`src/rtl/hus_bus_arb.sv`:
```
// hus_bus_arb: responder side of the sampler bus-request handshake.
// Requests the Z80 bus, waits for BUSAK, grants the sampler and serves
// single-word SRAM reads until the sampler lets go of busrq_n.
module hus_bus_arb #(
  parameter int unsigned AW       = 19,
  parameter int unsigned MEM_WAIT = 1,
  parameter int unsigned TMO      = 255
) (
  input  logic          clk,
  input  logic          reset,
  input  logic          busrq_n,
  output logic          busak,
  input  logic          rd_req,
  input  logic [AW-1:0] rd_addr,
  output logic          rd_ack,
  output logic [7:0]    rd_dat,
  output logic [7:0]    rd_cnt,
  output logic          tmo,
  output logic          cpu_busrq_n,
  input  logic          cpu_busak_n,
  output logic [AW-1:0] mem_a,
  output logic          mem_oe_n,
  input  logic [7:0]    mem_d,
  output logic          bus_en
);

  localparam logic [1:0] StIdle  = 2'd0;
  localparam logic [1:0] StReq   = 2'd1;
  localparam logic [1:0] StGrant = 2'd2;
  localparam logic [1:0] StRel   = 2'd3;

  logic [1:0]    state_q, state_d;
  logic [1:0]    ak_sync_q;
  logic          ak;
  logic [7:0]    tmo_cnt_q, tmo_cnt_d;
  logic          tmo_q, tmo_d;
  logic          busy_q, busy_d;
  logic [2:0]    wait_q, wait_d;
  logic [AW-1:0] mem_a_q, mem_a_d;
  logic          oe_n_q, oe_n_d;
  logic          ack_q, ack_d;
  logic [7:0]    dat_q, dat_d;
  logic [7:0]    cnt_q, cnt_d;
  logic          rd_accept;
  logic          rd_last;

  // Two-flop synchronizer for the asynchronous Z80 BUSAK pin.
  always_ff @(posedge clk or negedge reset) begin
    if (!reset) begin
      ak_sync_q <= 2'b11;
    end else begin
      ak_sync_q <= {ak_sync_q[0], cpu_busak_n};
    end
  end

  assign ak = ~ak_sync_q[1];

  // Handshake FSM next state and grant timeout tracking.
  always_comb begin
    state_d   = state_q;
    tmo_cnt_d = 8'd0;
    tmo_d     = tmo_q;
    unique case (state_q)
      StIdle: begin
        if (!busrq_n) state_d = StReq;
      end
      StReq: begin
        // A withdrawn request wins over a simultaneous grant.
        if (busrq_n) begin
          state_d = StRel;
        end else if (ak) begin
          state_d = StGrant;
        end else begin
          tmo_cnt_d = (tmo_cnt_q == 8'(TMO)) ? tmo_cnt_q : tmo_cnt_q + 8'd1;
          if (tmo_cnt_q + 8'd1 == 8'(TMO)) tmo_d = 1'b1;
        end
      end
      StGrant: begin
        // An in-flight read always finishes before the bus is handed back.
        if (busrq_n && !busy_q) state_d = StRel;
      end
      StRel: begin
        if (!ak) state_d = StIdle;
      end
      default: state_d = StIdle;
    endcase
  end

  assign rd_accept = (state_q == StGrant) && rd_req && !busy_q && !busrq_n;
  assign rd_last   = busy_q && (wait_q == 3'd0);

  // Read engine: hold mem_oe_n low MEM_WAIT+1 cycles, capture on the last one.
  always_comb begin
    busy_d  = busy_q;
    wait_d  = wait_q;
    mem_a_d = mem_a_q;
    oe_n_d  = oe_n_q;
    ack_d   = 1'b0;
    dat_d   = dat_q;
    cnt_d   = cnt_q;
    if (rd_accept) begin
      busy_d  = 1'b1;
      wait_d  = 3'(MEM_WAIT);
      mem_a_d = rd_addr;
      oe_n_d  = 1'b0;
    end else if (rd_last) begin
      busy_d = 1'b0;
      oe_n_d = 1'b1;
      dat_d  = mem_d;
      ack_d  = 1'b1;
      if (cnt_q != 8'hff) cnt_d = cnt_q + 8'd1;
    end else if (busy_q) begin
      wait_d = wait_q - 3'd1;
    end
    if (state_q == StReq && state_d == StGrant) cnt_d = 8'd0;
  end

  // State registers.
  always_ff @(posedge clk or negedge reset) begin
    if (!reset) begin
      state_q   <= StIdle;
      tmo_cnt_q <= 8'd0;
      tmo_q     <= 1'b0;
      busy_q    <= 1'b0;
      wait_q    <= 3'd0;
      mem_a_q   <= '0;
      oe_n_q    <= 1'b1;
      ack_q     <= 1'b0;
      dat_q     <= 8'd0;
      cnt_q     <= 8'd0;
    end else begin
      state_q   <= state_d;
      tmo_cnt_q <= tmo_cnt_d;
      tmo_q     <= tmo_d;
      busy_q    <= busy_d;
      wait_q    <= wait_d;
      mem_a_q   <= mem_a_d;
      oe_n_q    <= oe_n_d;
      ack_q     <= ack_d;
      dat_q     <= dat_d;
      cnt_q     <= cnt_d;
    end
  end

  // Bus-side outputs decode straight from state so reset drops them at once.
  always_comb begin
    cpu_busrq_n = !((state_q == StReq) || (state_q == StGrant));
    busak       = (state_q == StGrant);
    bus_en      = (state_q == StGrant);
  end

  assign rd_ack   = ack_q;
  assign rd_dat   = dat_q;
  assign rd_cnt   = cnt_q;
  assign tmo      = tmo_q;
  assign mem_a    = mem_a_q;
  assign mem_oe_n = oe_n_q;

endmodule

```
`config.mk`:
```
export PLATFORM = asap7
export DESIGN_NAME = hus_bus_arb
export DESIGN_NICKNAME = d
export VERILOG_FILES = /design/src/rtl/hus_bus_arb.sv
export SDC_FILE = /design/constraint.sdc
export NUM_CORES = 1
export LEC_CHECK = 0
export BUFFER_PORTS_ARGS = -buffer_cell BUFx2_ASAP7_75t_R
export CAP_MARGIN = 20
export CORE_UTILIZATION = 58
export CORNER = BC
export DETAILED_ROUTE_END_ITERATION = 8
export PLACE_DENSITY = 0.95
export SYNTH_ARGS = -nofsm -noshare
export SYNTH_HDL_FRONTEND = slang
export SYNTH_SLANG_ARGS = --single-unit
```
`constraint.sdc`:
```
# times in ps, capacitances in fF
create_clock -name clk -period 330 [get_ports clk]
set_input_delay 66 -clock clk [delete_from_list [all_inputs] [get_ports clk]]
set_output_delay 66 -clock clk [all_outputs]
set_load 3 [all_outputs]
```
==> qor.txt <==
Outcome -> finished, final reports clean
Yosys top cell by area -> DFFASRHQNx1
Setup-failing EPs final -> 0
Slew HR -> 0.439
Psw -> 361 µW
Setup CP Type -> reg2out
Total wire length -> 642 µm
M4 wire len -> 81 µm
Max VDD drop -> 5100 µV
Largest net degree at the start of global routing -> 55
Clock Power Share -> 0.139
Storage element area -> 20.5 µm²
M3 Usage GRT -> 0.162
Sequential share of power -> 0.418
Gate power share -> 0.442
Vias -> 2519
Root buf cell -> BUFx2
Vias/cell -> 5.84
Worst Hold Class -> in2reg
Dpl hpwl -> 498 µm
First-pass GRT wire length -> 1.10 mm
Clk Latency, worst-skew pair -> 42 ps
I/O Pins -> 73
Synthesized cell area -> 37.3 µm²
# resized after CTS -> 0
Wl on M2 -> 225 µm
Area grow syn2layout -> 24.3%
GR Util M2 -> 0.189
Leading post-synthesis cells by cell area -> DFFASRHQNx1, NAND2x1, OA21x2, INVx1, AO21x1
Filler cells -> 322
Synthesized flop and latch total -> 54
# DRC -> 0
Vias in the first global route -> 2462
H-tree levels -> 2
GRT busiest layer -> M2
GP Congestion -> 0.542
Worst Setup End Kind -> primary output
Maximum fanout along the worst path -> 7
Overall power -> 959 µW
Area occupied by multi-input gates -> 13.3 µm²
Post-route ant nets -> 0
M3 WL post-DR -> 309 µm
Crit path cell chain -> INVx3 > AND2x2 > BUFx2
Clk sinks -> 54
TritonCTS clock tree -> done
Final Cycle Share -> 0.687
Number of port buffers -> 72
Post-Syn Instances -> 250
Hold Vio Cnt, Final -> 0
Initial DRC count -> 57
Fmax achieved -> 4410 MHz
Unique masters post-synth -> 29
Starting Density -> 0.596
Req. time, crit path -> 264 ps
Die area -> 100 µm²
Post-synth top area share -> 0.549
Commonest cells after routing, fill and taps aside -> BUFx2, DFFASRHQNx1, TIEHIx1, INVx1, NAND2x1
Setup Buffers After CTS -> 0
Layout cell share with drive strength beyond 1 -> 0.338
Clk_skew -> 4.52 ps
Std cell rows -> 29
Max-slew violations -> 0
CTS Buffer Depth -> 2
Yosys warning count -> 1
RSZ-0062 raised after global routing -> false
CP max stage cell -> DFFASRHQNx1
CP top delay family -> flip-flops
Die Wd -> 10.0 µm
Clock-pin slew on the worst setup and hold paths -> 33 ps
P per Cell Area -> 20700 mW/mm²
GR Util M4 -> 0.0359
Tmin final -> 227 ps
Core footprint -> 62.6 µm²
Worst hold slack -> 19.8 ps
Final Util -> 0.741
LEAKAGE -> 0.0213 µW
Antenna fix cells -> 0
Tightest Pin Transition -> 180 ps
Avg Cell Area, Syn -> 0.149 µm²
Max cap viols -> 0
GRT overflow -> 0
WP buf/inv -> 2
Nets -> 404
Commonest non-fill, non-tap cell in the layout -> BUFx2
GRT Total Usage -> 0.0835
Sequential share of the synthesized area -> 0.549
Setup TNS -> 0 ps
Worst path max stage delay -> 67 ps
Crit start category -> register
Die Ht -> 10.0 µm
DR pass1 iterations -> 3
Internal power -> 598 µW
Critical Path AT -> 161 ps
Hold Buf Count CTS -> 0
TritonCTS buffer count -> 5
Sw Ratio -> 0.377
DR WL/cell -> 1.49 µm
## logic make-up (layout without fill, tap and decap cells)
| group | after synthesis | in the layout | synth area share |
|---|---|---|---|
| buffers and inverters | 62 | 132 | 0.0934 |
| other | 1 | 54 | 0.00117 |
| AND/OR/NAND/NOR | 68 | 68 | 0.171 |
| flip-flops | 54 | 54 | 0.549 |
| XOR/XNOR | 5 | 5 | 0.0219 |
| AO/OA/AOI/OAI | 60 | 60 | 0.164 |
## per-stage QoR
stage	instance area (µm²)	std cells	setup WS [ps]
CTS	46.4	431	103
detailed placement	45.5	423	115
global placement	45.5	423	117
global route	46.4	431	97.6
floorplan	39.6	303	150
finish	46.4	431	103
## power groups by stage
stage	clock network (µW)	logic, µW	registers, µW
global placement	0	418	407
global route	141	445	408
CTS	135	427	402
finish	134	424	401
detailed placement	0	426	408
floorplan	0	336	391
## sequential cells by signal (all words and copies together) (netlist names)
signal / cells
tmo_cnt_q: 8
mem_a: 19
busy_q: 1
wait_q: 3
rd_dat: 8
ak_sync_q: 2
rd_ack: 1
mem_oe_n: 1
rd_cnt: 8
state_q: 2
tmo: 1
## cell type report
type / instances / share of cell area
Sequential cell: 54 / 0.442
Multi-Input combinational cell: 133 / 0.287
Inverter: 50 / 0.0481
Timing Repair Buffer: 74 / 0.117
Tap cell: 58 / 0.0365
Tie cell: 54 / 0.0509
Clock buffer: 8 / 0.0192
## metal layers
metal  up-vias  share of wire
M3         175           0.48
M7           -              0
M2        1333           0.35
M5           0          0.039
M4          30           0.13
M1         981              -
M6           0              0
## worst paths after layout
kind                              startpoint  cells past startpoint      endpoint  slack [ps]
worst min-delay path             cpu_busak_n                      1  ak_sync_q[0]          20
worst max-delay path              state_q[1]                      3        bus_en         103
min in group asynchronous              reset                      1      mem_a[4]          51
max in group asynchronous              reset                      1  ak_sync_q[1]         210
worst min register to register  ak_sync_q[0]                      1  ak_sync_q[1]          32
worst max register to register    state_q[1]                      4  tmo_cnt_q[4]         125
## Yosys cell counts
| cell | number |
|---|---|
| INVx1 | 48 |
| NOR2x1 | 11 |
| BUFx3 | 2 |
| OAI21x1 | 6 |
| AOI21x1 | 7 |
| AND3x1 | 6 |
| NAND2x1 | 27 |
| OA21x2 | 23 |
| OR4x1 | 5 |
| INVx3 | 1 |
| BUFx6f | 3 |
| OA211x2 | 4 |
| OR3x1 | 1 |
| AND4x1 | 3 |
| OR5x1 | 3 |
| NOR3x1 | 1 |
| XNOR2x1 | 1 |
| DFFASRHQNx1 | 54 |
| AND2x2 | 4 |
| TIEHIx1 | 1 |
| AO21x1 | 19 |
| OR4x2 | 2 |
| AO32x1 | 1 |
| OR2x2 | 3 |
| BUFx2 | 4 |
| INVx2 | 1 |
| XNOR2x2 | 4 |
| OR3x4 | 2 |
| BUFx4f | 3 |
No activity file was read; power rests on OpenSTA's default activity.
